[src/rtl/uart_tx_arbiter.sv]
// Packet-level round-robin arbiter sharing one UART transmitter between NUM_REQ byte streams.
// Optional idle-grant timeout is compiled in when UART_ARB_TIMEOUT_EN is defined.
module uart_tx_arbiter #(
  parameter int NUM_REQ        = 4,
  parameter int TIMEOUT_CYCLES = 65535
) (
  input  logic                 clk,
  input  logic                 rst_n,
  input  logic [NUM_REQ-1:0]   req_valid,
  input  logic [8*NUM_REQ-1:0] req_data,
  input  logic [NUM_REQ-1:0]   req_last,
  output logic [NUM_REQ-1:0]   req_ready,
  output logic [7:0]           tx_data,
  output logic                 tx_valid,
  input  logic                 tx_busy,
  output logic [NUM_REQ-1:0]   grant,
  output logic                 timeout_pulse
);

  localparam int IDX_W = $clog2(NUM_REQ);

  if (NUM_REQ < 2 || NUM_REQ > 8 || TIMEOUT_CYCLES < 1) begin : g_param_check
    $error("uart_tx_arbiter: NUM_REQ must be 2..8 and TIMEOUT_CYCLES at least 1");
  end

  typedef enum logic [1:0] {IDLE, XFER, SEND, WAIT} state_t;

  state_t             state, state_nxt;
  logic [NUM_REQ-1:0] grant_nxt;
  logic [IDX_W-1:0]   gnt_idx, gnt_idx_nxt;
  logic [IDX_W-1:0]   last_grant, last_grant_nxt;
  logic [IDX_W-1:0]   arb_idx;
  logic [7:0]         tx_data_nxt;
  logic               last_flag, last_flag_nxt;
  logic               guard, guard_nxt;
  logic               sel_valid, sel_last;
  logic [7:0]         sel_data;
  logic               hs;
  logic               revoke;

  // First requester strictly after the previous owner, wrapping modulo NUM_REQ.
  function automatic logic [IDX_W-1:0] rr_pick(input logic [NUM_REQ-1:0] vld,
                                               input logic [IDX_W-1:0]   last);
    logic [IDX_W-1:0] pick;
    logic             found;
    int               cand;
    pick  = last;
    found = 1'b0;
    for (int k = 1; k <= NUM_REQ; k++) begin
      cand = (int'(last) + k) % NUM_REQ;
      if (!found && vld[cand]) begin
        found = 1'b1;
        pick  = IDX_W'(cand);
      end
    end
    return pick;
  endfunction

  assign arb_idx = rr_pick(req_valid, last_grant);

  always_comb begin
    sel_valid = 1'b0;
    sel_last  = 1'b0;
    sel_data  = 8'h00;
    for (int i = 0; i < NUM_REQ; i++) begin
      if (grant[i]) begin
        sel_valid = req_valid[i];
        sel_last  = req_last[i];
        sel_data  = req_data[8*i +: 8];
      end
    end
  end

`ifdef UART_ARB_TIMEOUT_EN
  localparam int CNT_W = $clog2(TIMEOUT_CYCLES + 1);

  logic [CNT_W-1:0] to_cnt;

  // Counts only starved XFER cycles; leaving XFER or any handshake restarts it.
  always_ff @(posedge clk or negedge rst_n) begin
    if (!rst_n) begin
      to_cnt <= '0;
    end else if (state != XFER || hs) begin
      to_cnt <= '0;
    end else if (!sel_valid && !revoke) begin
      to_cnt <= to_cnt + 1'b1;
    end
  end

  assign revoke = (state == XFER) && !sel_valid && (to_cnt == CNT_W'(TIMEOUT_CYCLES));
`else
  assign revoke = 1'b0;
`endif

  assign timeout_pulse = revoke;
  assign tx_valid      = (state == SEND);

  always_comb begin
    state_nxt      = state;
    grant_nxt      = grant;
    gnt_idx_nxt    = gnt_idx;
    last_grant_nxt = last_grant;
    tx_data_nxt    = tx_data;
    last_flag_nxt  = last_flag;
    guard_nxt      = 1'b0;
    req_ready      = '0;
    hs             = 1'b0;
    unique case (state)
      IDLE: begin
        if (|req_valid) begin
          gnt_idx_nxt = arb_idx;
          grant_nxt   = NUM_REQ'(1) << arb_idx;
          state_nxt   = XFER;
        end
      end
      XFER: begin
        hs        = sel_valid & ~tx_busy;
        req_ready = grant & {NUM_REQ{hs}};
        if (hs) begin
          tx_data_nxt   = sel_data;
          last_flag_nxt = sel_last;
          state_nxt     = SEND;
        end else if (revoke) begin
          grant_nxt      = '0;
          last_grant_nxt = gnt_idx;
          state_nxt      = IDLE;
        end
      end
      SEND: begin
        guard_nxt = 1'b1;
        state_nxt = WAIT;
      end
      WAIT: begin
        // The guard cycle gives the transmitter one clock to raise tx_busy.
        if (!guard && !tx_busy) begin
          if (last_flag) begin
            last_grant_nxt = gnt_idx;
            grant_nxt      = '0;
            state_nxt      = IDLE;
          end else begin
            state_nxt = XFER;
          end
        end
      end
      default: state_nxt = IDLE;
    endcase
  end

  always_ff @(posedge clk or negedge rst_n) begin
    if (!rst_n) begin
      state      <= IDLE;
      grant      <= '0;
      gnt_idx    <= '0;
      last_grant <= IDX_W'(NUM_REQ - 1);
      tx_data    <= 8'h00;
      last_flag  <= 1'b0;
      guard      <= 1'b0;
    end else begin
      state      <= state_nxt;
      grant      <= grant_nxt;
      gnt_idx    <= gnt_idx_nxt;
      last_grant <= last_grant_nxt;
      tx_data    <= tx_data_nxt;
      last_flag  <= last_flag_nxt;
      guard      <= guard_nxt;
    end
  end

endmodule

[config.mk]
export PLATFORM = asap7
export DESIGN_NAME = uart_tx_arbiter
export DESIGN_NICKNAME = d
export VERILOG_FILES = /design/src/rtl/uart_tx_arbiter.sv
export SDC_FILE = /design/constraint.sdc
export NUM_CORES = 1
export LEC_CHECK = 0
export BUFFER_PORTS_ARGS = -buffer_cell BUFx2_ASAP7_75t_R
export CORE_UTILIZATION = 40
export CORNER = TC
export CTS_CLUSTER_SIZE = 25
export DETAILED_ROUTE_END_ITERATION = 8
export MAX_ROUTING_LAYER = M5
export PLACE_DENSITY = 0.68
export SLEW_MARGIN = 20
export SYNTH_ARGS = -nofsm -noshare
export SYNTH_HDL_FRONTEND = slang
export SYNTH_SLANG_ARGS = --single-unit
export TNS_END_PERCENT = 5
[constraint.sdc]
# times in ps, capacitances in fF
create_clock -name clk -period 670 [get_ports clk]
set_input_delay 134 -clock clk [delete_from_list [all_inputs] [get_ports clk]]
set_output_delay 134 -clock clk [all_outputs]
set_load 2 [all_outputs]
==> qor.txt, run 1 <==
Core Area = 47.02 µm²
Pre-antenna DRT Iters = 4
Hold crit path type = reg -> reg
LEAKAGE = 16.68 nW
Power per Cell Area = 8312 nW/µm²
Total CTS buffers = 3
Vias per cell = 6.357
Number of diodes = 0
Area contributors post-synth = DFFASRHQNx1 38%, AOI221x1 10%, AOI21x1 7.7%
Gr usage total = 0.09507
CTS clk-pin slew, worst paths = 38 ps
Synth top area share = 0.3840
M4 wire length = 43 µm
Reg-to-reg slack, setup = 304 ps
DR WL/cell = 1.853 µm
Final WS setup = 176.1 ps
Clock sink total = 20
TritonCTS clock tree = built
Area grow syn2layout = 30.06%
Syn Area/Cell = 0.1462 µm²
Max Slew Vio Count = 0
Clock root buffer = BUFx2
Clk Latency, worst-skew pair = 48 ps
Setup TNS = 0 ps
Util after Layout = 0.5460
Commonest non-fill, non-tap cell in the layout = BUFx2
DRC violations left = 0
Critical path endpoint category = output pin
Netlist cell types = 29
Vias in the first global route = 1600
Cell area after synthesis = 19.74 µm²
Routed length on M2 = 148 µm
CP Launch Type = flip-flop
DIE AREA = 81.45 µm²
Antenna Nets Post-Route = 0
Cts repair resizes = 0
IO buf count = 59
Clock Skew = 4.395 ps
Final hold vios = 0
DP Wirelength = 390.4 µm
Deepest clock path buffer count = 2
Die outline width = 9.025 µm
Worst slew pin tran = 118.0 ps
Status = finished clean
Crit Path Max Fanout = 14
Uppermost layer routed = M5
MaxCap Viol Count = 0
Global-route wire length before repair = 734 µm
Final Cycle Share = 0.7371
Worst EP arrival = 360 ps
H-tree level count = 1
Slew HR = 0.6311
Synthesized flop and latch total = 20
Fill count = 250
Synth area leader = DFFASRHQNx1
Req. time, crit path = 536 ps
DR vias = 1640
RePlAce Congestion = 0.5374
Fin Hold WS = 55.74 ps
Max Clock Freq = 2.025 GHz
Initial core utilization = 0.4198
Hold-fix buffers at CTS = 0
WL M3 = 228 µm
Global route total overflow = 0
Core Rows = 25
Iter 0 DRT Violations = 39
Nets = 252
RSZ-0062 raised after global routing = false
Drt total wl = 478 µm
Num ports = 61
Synth warnings = 1
Share of layout cells above drive strength 1 = 0.4038
Worst IR Drop VDD = 1558 µV
Power Total = 0.2134 mW
Die Ht = 9.025 µm
Most frequent cells in the layout = 62 x BUFx2, 20 x DFFASRHQNx1, 20 x TIEHIx1, 19 x INVx1, 13 x AOI21x1
Fin crit period = 493.9 ps
Largest net degree at the start of global routing = 21
Endpoints failing setup = 0
Synth Instances = 135
Sequential area share after synthesis = 0.3840
Setup CP Type = reg -> out
Setup bufs post-CTS = 0
DP Worst Slack = 202.3 ps
## area by class of cell
class | instances | area [µm²] | area share
Multi-Input combinational cell | 83 | 10.15 | 0.3952
Timing Repair Buffer | 60 | 4.389 | 0.1709
Sequential cell | 20 | 7.582 | 0.2953
Inverter | 20 | 0.8894 | 0.03464
Tap cell | 50 | 1.458 | 0.05679
Clock inverter | 1 | 0.07290 | 0.002839
Tie cell | 21 | 0.9185 | 0.03578
Clock buffer | 3 | 0.2187 | 0.008518
## path summary, 6_finish.rpt
path                       depth (start not counted)       start            end
setup / recovery                                   5    grant[2]   req_ready[3]
hold / removal                                     1  tx_data[5]     tx_data[5]
setup reg to reg                                   6    grant[2]     tx_data[4]
hold reg to reg                                    1  tx_data[5]     tx_data[5]
max in group asynchronous                          1       rst_n  last_grant[1]
min in group asynchronous                          1       rst_n     gnt_idx[0]
## synth_stat cells
master	n
AND3x1	2
OA21x2	11
INVx1	19
TIEHIx1	1
BUFx6f	1
NAND2x1	6
NOR2x1	7
AO21x1	3
INVx2	1
AO221x1	9
OAI22x1	2
DFFASRHQNx1	20
BUFx4f	1
OR3x1	2
NOR3x1	1
OR4x1	1
AND4x1	1
NAND3x2	1
OA211x2	1
OAI21x1	3
OR5x1	2
AOI21x1	13
BUFx2	7
TIELOx1	1
AND2x2	5
AO32x1	2
BUFx12f	1
OR2x2	1
AOI221x1	10
## critical path, stage by stage, from the launching register on
cell and delay, ps:
DFFASRHQNx1 114, NAND2x1 35, AOI221x1 18, OR5x1 95
NOR2x1 20, BUFx2 26
## metal layers
layer	vias to the layer above	track usage
M1	611	-
M2	848	0.1399
M3	128	0.1477
M4	53	0.02396
M5	0	0.04635
M6	0	-
M7	-	-
## flip-flops by register name, indices dropped and copies added (netlist names)
register    cells
tx_data         8
guard           1
gnt_idx         2
last_flag       1
state           2
last_grant      2
grant           4
## report_power, final
part | switching, mW | internal [mW] | leakage, nW | total (mW)
registers | 0.0230 | 0.0587 | 3.55 | 0.0817
clock network | 0.0118 | 0.00528 | 0.281 | 0.0171
logic | 0.0618 | 0.0529 | 12.8 | 0.115
total | 0.0966 | 0.117 | 16.7 | 0.213
## through the flow
step | cells | area (µm²)
detailed placement | 254 | 25.38
finish | 258 | 25.68
global route | 258 | 25.68
floorplan | 154 | 20.57
CTS | 258 | 25.68
global placement | 254 | 25.38
## cell families after synthesis
family,count (synthesis),synth area share
other,2,0.004431
flip-flops,20,0.3840
AND/OR/NAND/NOR,29,0.1470
buffers and inverters,30,0.09749
AO/OA/AOI/OAI,54,0.3671
Power figures use the tool's default switching activity.
==> inputs of run 2 (changes only) <==
--- a/config.mk
+++ b/config.mk
@@ -5,13 +5,14 @@
 export SDC_FILE = /design/constraint.sdc
 export NUM_CORES = 1
 export LEC_CHECK = 0
+export ABC_AREA = 1
 export BUFFER_PORTS_ARGS = -buffer_cell BUFx2_ASAP7_75t_R
 export CORE_UTILIZATION = 40
 export CORNER = TC
 export CTS_CLUSTER_SIZE = 25
 export DETAILED_ROUTE_END_ITERATION = 8
 export MAX_ROUTING_LAYER = M5
-export PLACE_DENSITY = 0.68
+export PLACE_DENSITY = 0.66
 export SLEW_MARGIN = 20
 export SYNTH_ARGS = -nofsm -noshare
 export SYNTH_HDL_FRONTEND = slang
==> constraint.sdc (replaced) <==
# times in ps, capacitances in fF
create_clock -name clk -period 510 [get_ports clk]
set_input_delay 102 -clock clk [delete_from_list [all_inputs] [get_ports clk]]
set_output_delay 102 -clock clk [all_outputs]
set_load 2 [all_outputs]
==> run 2 against run 1 <==
- clock power rose by 27%
- core utilization fell by 4.0 points
- clock skew fell by 0.090 ps
- clock-buffer cell count did not move
- routed wire length rose by 7.5%
- combinational power fell by 86%
- sequential power fell by 65%
- hold slack improved by 3.9 ps
- worst setup slack got worse by 69 ps
- register-to-register slack got worse by 100 ps
- highest routed layer unchanged
==> qor.txt, run 2 <==
Status = finished clean (unchanged)
Clk Latency, worst-skew pair = 47 ps (was 48 ps)
Final Cycle Share = 0.7908
Cell Chain, Critical Path = INVx1 > AOI21x1 > AOI21x1 > OAI21x1 > NOR2x2 > BUFx2 (was NAND2x1 > AOI221x1 > OR5x1 > NOR2x1 > BUFx2)
Clock sink total = 20 (unchanged)
Antenna Nets Post-Route = 0 (unchanged)
RSZ-0062 raised after global routing = false (unchanged)
Top flop regs = tx_data (8), grant (4) (unchanged)
Max reg flops = 8 (unchanged)
IO buf count = 59 (unchanged)
TritonCTS clock tree = built (unchanged)
Area grow syn2layout = 23.83% (was 30.06%)
Iter 0 DRT Violations = 23 (was 39)
MaxCap Viol Count = 0 (unchanged)
Adder-cell share of the synthesized area = 0 (unchanged)
Largest family of logic cells by synthesized area = compound AO/OA/AOI/OAI gates (unchanged)
Most numerous cell in the Yosys netlist = OAI21x1 (was DFFASRHQNx1)
Power per Cell Area = 2106 nW/µm² (was 8312 nW/µm²)
CP delay by family, top = compound AO/OA/AOI/OAI gates (was simple AND/OR/NAND/NOR gates)
Synth warnings = 1 (unchanged)
Hold crit path type = in -> async (was reg -> reg)
Commonest cells post-synth = 36 x OAI21x1, 33 x INVx1, 20 x DFFASRHQNx1 (was 20 x DFFASRHQNx1, 19 x INVx1, 13 x AOI21x1)
Sequential area share after synthesis = 0.2985 (was 0.3840)
Complex-gate fraction of the synthesized area = 0.3295 (was 0.3671)
Global route total overflow = 0 (unchanged)
CTS clk-pin slew, worst paths = 36 ps (was 38 ps)
Slew HR = 0.6700 (was 0.6311)
Initial core utilization = 0.4086 (was 0.4198)
Drt total wl = 514 µm (was 478 µm)
Nets = 322 (was 252)
CP peak stage delay = 65 ps (was 114 ps)
Cts repair resizes = 0 (unchanged)
Clock root buffer = BUFx2 (unchanged)
Fill count = 344 (was 250)
Fin crit period = 403.3 ps
FF/Latch Area = 7.582 µm² (unchanged)
Max Slew Vio Count = 0 (unchanged)
CP Launch Type = flip-flop (unchanged)
DP Wirelength = 417.9 µm (was 390.4 µm)
Synth top area share = 0.2985 (was 0.3840)
Pre-antenna DRT Iters = 2 (was 4)
Hold-fix buffers at CTS = 0 (unchanged)
Netlist cell types = 26 (was 29)
Post-synthesis simple-gate area fraction = 0.2457 (was 0.1470)
Area of the multi-input gates = 14.61 µm² (was 10.15 µm²)
Power Total = 0.06623 mW (was 0.2134 mW)
RePlAce Congestion = 0.5619 (was 0.5374)
Worst EP arrival = 301 ps (was 360 ps)
Number of diodes = 0 (unchanged)
Num ports = 61 (unchanged)
DIE AREA = 99.36 µm² (was 81.45 µm²)
Most frequent cells in the layout = 62 x BUFx2, 36 x OAI21x1, 33 x INVx1, 20 x DFFASRHQNx1, 20 x TIEHIx1 (was 62 x BUFx2, 20 x DFFASRHQNx1, 20 x TIEHIx1, 19 x INVx1, 13 x AOI21x1)
Global-route wire length before repair = 846 µm (was 734 µm)
Die Ht = 9.968 µm (was 9.025 µm)
DR WL/cell = 1.530 µm (was 1.853 µm)
Clock Skew = 4.305 ps (was 4.395 ps)
Critical path endpoint category = output pin (unchanged)
H-tree level count = 1 (unchanged)
LEAKAGE = 28.22 nW (was 16.68 nW)
Core Rows = 29 (was 25)
Deepest clock path buffer count = 2 (unchanged)
Synth Instances = 205 (was 135)
Area contributors post-synth = DFFASRHQNx1 30%, OAI21x1 17%, OA21x2 7.2% (was DFFASRHQNx1 38%, AOI221x1 10%, AOI21x1 7.7%)
Most flop-heavy register = tx_data (unchanged)
Crit Path Max Fanout = 12 (was 14)
DRC violations left = 0 (unchanged)
Vias in the first global route = 1872 (was 1600)
Final hold vios = 0 (unchanged)
Largest net degree at the start of global routing = 21 (unchanged)
Critical Path Most Common Cell = AOI21x1
Setup bufs post-CTS = 0 (unchanged)
Slowest-stage cell, CP = DFFASRHQNx1 (unchanged)
Total CTS buffers = 3 (unchanged)
Share of layout cells above drive strength 1 = 0.4029 (was 0.4038)
Post-synthesis xor/xnor area fraction = 0 (unchanged)
Setup CP Type = reg -> out (unchanged)
Core Area = 62.15 µm² (was 47.02 µm²)
Max Clock Freq = 2.480 GHz
Syn Area/Cell = 0.1239 µm² (was 0.1462 µm²)
Req. time, crit path = 408 ps (was 536 ps)
DR vias = 1932 (was 1640)
Worst IR Drop VDD = 778.6 µV (was 1558 µV)
Asr flop ratio synth = 1.000 (unchanged)
Synth area leader = DFFASRHQNx1 (unchanged)
Die outline width = 9.968 µm (was 9.025 µm)
WP buf/inv = 2 (was 1)
Gr usage total = 0.08558 (was 0.09507)
Vias per cell = 5.750 (was 6.357)
Top FF cell, synth = DFFASRHQNx1 (unchanged)
Worst slew pin tran = 105.6 ps (was 118.0 ps)
Setup TNS = 0 ps (unchanged)
Cell area after synthesis = 25.40 µm² (was 19.74 µm²)
Endpoints failing setup = 0 (unchanged)
Commonest non-fill, non-tap cell in the layout = BUFx2 (unchanged)
Synthesized flop and latch total = 20 (unchanged)
==> run 2: area by class of cell <==
type / count / area share
clock buffer: 3 / 0.006954
clock inverter: 1 / 0.002318
inverter: 36 / 0.05146
multi-input combinational: 133 / 0.4645
sequential: 20 / 0.2411
tap: 58 / 0.05378
tie: 21 / 0.02921
timing repair buffer: 64 / 0.1507
==> run 2: final timing paths <==
path | endpoint | slack, ps | start | cells past startpoint
max reg2reg | tx_data[0] | 202 | grant[2] | 7
min | tx_data[4] | 60 | rst_n | 1
min in group clk | tx_data[0] | 70 | tx_data[0] | 3
min reg2reg | tx_data[0] | 70 | tx_data[0] | 3
max | req_ready[0] | 107 | grant[2] | 6
max in group asynchronous | last_grant[1] | 395 | rst_n | 1
==> run 2: cell families (layout without fill, tap and decap cells) <==
family	Yosys count	in the layout
compound gates	77	77
buf+inv	50	104
flops	20	20
other cells	2	21
simple gates	56	56
==> run 2: power breakdown <==
part / internal, mW / switching, mW / leakage [nW]
logic: 0.00667 / 0.00899 / 24.9
clock network: 0.00694 / 0.0148 / 0.281
registers: 0.0281 / 0.000629 / 3.08
total: 0.0417 / 0.0245 / 28.2
==> run 2: routing by layer <==
metal / up-vias / part of all wire / routed length (µm) / global-route usage
M1: 779 / - / - / -
M6: 0 / 0 / 0 / -
M5: 0 / 0.056 / 29 / 0.02356
M4: 34 / 0.099 / 51 / 0.02013
M7: - / 0 / 0 / -
M2: 1014 / 0.42 / 215 / 0.1618
M3: 105 / 0.42 / 217 / 0.1172
==> run 2: worst register-to-register path, delay by kind of cell (launching register included) <==
family / cells / stage delay (ps)
AO/OA/AOI/OAI: 4 / 109
buffers and inverters: 2 / 97
AND/OR/NAND/NOR: 1 / 18
flip-flops: 1 / 65
==> run 2: per-stage QoR <==
step	cell area [µm²]	hold WS (ps)	setup slack, ps	std cells	utilization
floorplan	26.23	72.02	170.4	224	-
global placement	31.16	72.19	142.9	332	0.5013
detailed placement	31.16	72.04	140.1	332	0.5013
CTS	31.45	59.95	105.4	336	0.5060
global route	31.45	58.03	93.36	336	0.5060
finish	31.45	59.61	106.7	336	0.5060
==> inputs of run 3 (changes only) <==
--- a/config.mk
+++ b/config.mk
@@ -12,7 +12,7 @@
 export CTS_CLUSTER_SIZE = 25
 export DETAILED_ROUTE_END_ITERATION = 8
 export MAX_ROUTING_LAYER = M5
-export PLACE_DENSITY = 0.66
+export PLACE_DENSITY = 0.68
 export SLEW_MARGIN = 20
 export SYNTH_ARGS = -nofsm -noshare
 export SYNTH_HDL_FRONTEND = slang
==> constraint.sdc (replaced) <==
# times in ps, capacitances in fF
create_clock -name clk -period 360 [get_ports clk]
set_input_delay 72 -clock clk [delete_from_list [all_inputs] [get_ports clk]]
set_output_delay 72 -clock clk [all_outputs]
set_load 2 [all_outputs]
==> run 3 against run 2 <==
- flip-flop and latch count is the same
- worst setup slack lost 93 ps
- cell count grew 2.1%
- hold slack lost 33 ps
- sequential power grew 42%
- combinational power grew 42%
- clock-buffer cell count grew 1
- critical endpoint unchanged
- largest power group unchanged
- highest routed layer unchanged
==> qor.txt, run 3 (synthesis results as in run 2) <==
Hold crit path type = in -> async (unchanged)
Gr busiest metal = M2 (unchanged)
Final WS setup = 13.94 ps (was 106.7 ps)
Core Area = 62.15 µm² (unchanged)
Clock sink total = 20 (unchanged)
Fill count = 373 (was 344)
Max Slew Vio Count = 0 (unchanged)
Util after Layout = 0.5186 (was 0.5060)
Die Ht = 9.968 µm (unchanged)
DP Wirelength = 447 µm (was 417.9 µm)
Clock root buffer = BUFx2 (unchanged)
Area of placed instances = 31.48 µm² (was 31.16 µm²)
Drt total wl = 532 µm (was 514 µm)
DR vias = 1952 (was 1932)
Share of layout cells above drive strength 1 = 0.4175 (was 0.4029)
RSZ-0062 raised after global routing = false (unchanged)
Commonest non-fill, non-tap cell in the layout = BUFx2 (unchanged)
Die outline width = 9.968 µm (unchanged)
H-tree level count = 1 (unchanged)
GRT M4 Usage = 0.02506 (was 0.02013)
Num ports = 61 (unchanged)
Largest net degree at the start of global routing = 21 (unchanged)
Antenna Nets Post-Route = 0 (unchanged)
Crit Path Max Fanout = 12 (unchanged)
Crit. Startpoint = grant[0] (was grant[2])
Endpoints failing setup = 0 (unchanged)
TritonCTS clock tree = built (unchanged)
DP Cell Count = 335 (was 332)
Vias in the first global route = 1973 (was 1872)
Post-Layout Cell Count = 343 (was 336)
Number of diodes = 0 (unchanged)
Global-route wire length before repair = 878 µm (was 846 µm)
Hold-fix buffers at CTS = 0 (unchanged)
Setup TNS = 0 ps (unchanged)
DIE AREA = 99.36 µm² (unchanged)
Deepest clock path buffer count = 2 (unchanged)
WL M3 = 253 µm (was 217 µm)
Total CTS buffers = 3 (unchanged)
MaxCap Viol Count = 0 (unchanged)
DRC violations left = 0 (unchanged)
Worst R2R Path Depth = 9 (was 7)
M4 wire length = 48 µm (was 51 µm)
Max reg flops = 8 (unchanged)
Routed length on M2 = 199 µm (was 215 µm)
CP Launch Type = flip-flop (unchanged)
Top flop regs = tx_data (8), grant (4) (unchanged)
Worst slew pin tran = 97.86 ps (was 105.6 ps)
Pre-antenna DRT Iters = 3 (was 2)
Area grow syn2layout = 26.92% (was 23.83%)
M2 GRT Util = 0.1462 (was 0.1618)
FF/Latch Area = 7.582 µm² (unchanged)
RePlAce Congestion = 0.5894 (was 0.5619)
Clk Latency, worst-skew pair = 47 ps (about the same)
Final Cycle Share = 0.9613
CTS clk-pin slew, worst paths = 36 ps (about the same)
Nets = 329 (was 322)
Initial core utilization = 0.4086 (unchanged)
Max Clock Freq = 2.890 GHz
DR WL/cell = 1.551 µm (was 1.530 µm)
Final instance area = 32.24 µm² (was 31.45 µm²)
LEAKAGE = 30.08 nW (was 28.22 nW)
Power Total = 0.1016 mW (was 0.06623 mW)
IO buf count = 59 (unchanged)
Area of the multi-input gates = 14.61 µm² (unchanged)
Vias per cell = 5.691 (was 5.750)
Core Rows = 29 (unchanged)
Setup CP Type = reg -> out (unchanged)
Final hold vios = 0 (unchanged)
Slew HR = 0.6942 (was 0.6700)
R2r startpoint = grant[2] (unchanged)
Req. time, crit path = 288 ps (was 408 ps)
Fin Hold WS = 26.58 ps (was 59.61 ps)
Clock Skew = 4.360 ps (was 4.305 ps)
Status = finished clean (unchanged)
Iter 0 DRT Violations = 9 (was 23)
Most frequent cells in the layout = 62 x BUFx2, 36 x OAI21x1, 33 x INVx1, 20 x DFFASRHQNx1, 20 x TIEHIx1 (unchanged)
Worst IR Drop VDD = 1067 µV (was 778.6 µV)
Most flop-heavy register = tx_data (unchanged)
DP Worst Slack = 47.63 ps (was 140.1 ps)
Critical path endpoint category = output pin (unchanged)
Global route total overflow = 0 (unchanged)
Worst EP arrival = 274 ps (was 301 ps)
Gr usage total = 0.08908 (was 0.08558)
GRT M3 Usage = 0.1393 (was 0.1172)
Power per Cell Area = 3151 nW/µm² (was 2106 nW/µm²)
Fin crit period = 346.1 ps
-- run 3: changes by cell type in the layout (fill, tap and decap cells not counted) --
cell,delta
BUFx6f,+1
INVx2,-1
BUFx8,+1
BUFx3,+6
-- run 3: timing repair --
| item | CTS | global route |
|---|---|---|
| resized for setup | 1 | 0 |
| setup buffers | 2 | 2 |
| endpoints found under the setup margin | 4 | 4 |
-- run 3: layout make-up --
class                   count  area share
flip-flops and latches     20      0.2352
repair buffers             71      0.1678
inverters                  36     0.05066
clock buffers               4     0.01221
tie cells                  21     0.02849
multi-input cells         133      0.4532
well taps                  58     0.05246
-- run 3: power by group --
| part | internal [mW] | total (mW) | switching, mW |
|---|---|---|---|
| clock | 0.0179 | 0.0384 | 0.0205 |
| combinational | 0.00945 | 0.0223 | 0.0129 |
| sequential | 0.0399 | 0.0408 | 0.000928 |
-- run 3: critical path, cell delays in order (launching register included) --
cell	delay, ps
DFFASRHQNx1	73
INVx3	26
NAND3x2	18
AOI21x1	12
OAI21x1	27
BUFx6f	31
NOR2x2	11
BUFx2	22
-- run 3: metal layers --
metal  share of wire  vias to the layer above
M1                 -                      794
M2              0.37                     1014
M3              0.48                      108
M4             0.090                       36
M5             0.056                        0
M6                 0                        0
M7                 0                        -
-- run 3: final timing paths --
check / slack, ps / to
worst min-delay path: 27 / tx_data[5]
min in group clk: 52 / tx_data[5]
max in group asynchronous: 275 / last_grant[1]
worst max register to register: 60 / tx_data[0]
worst max-delay path: 14 / req_ready[0]
worst min register to register: 71 / tx_data[4]
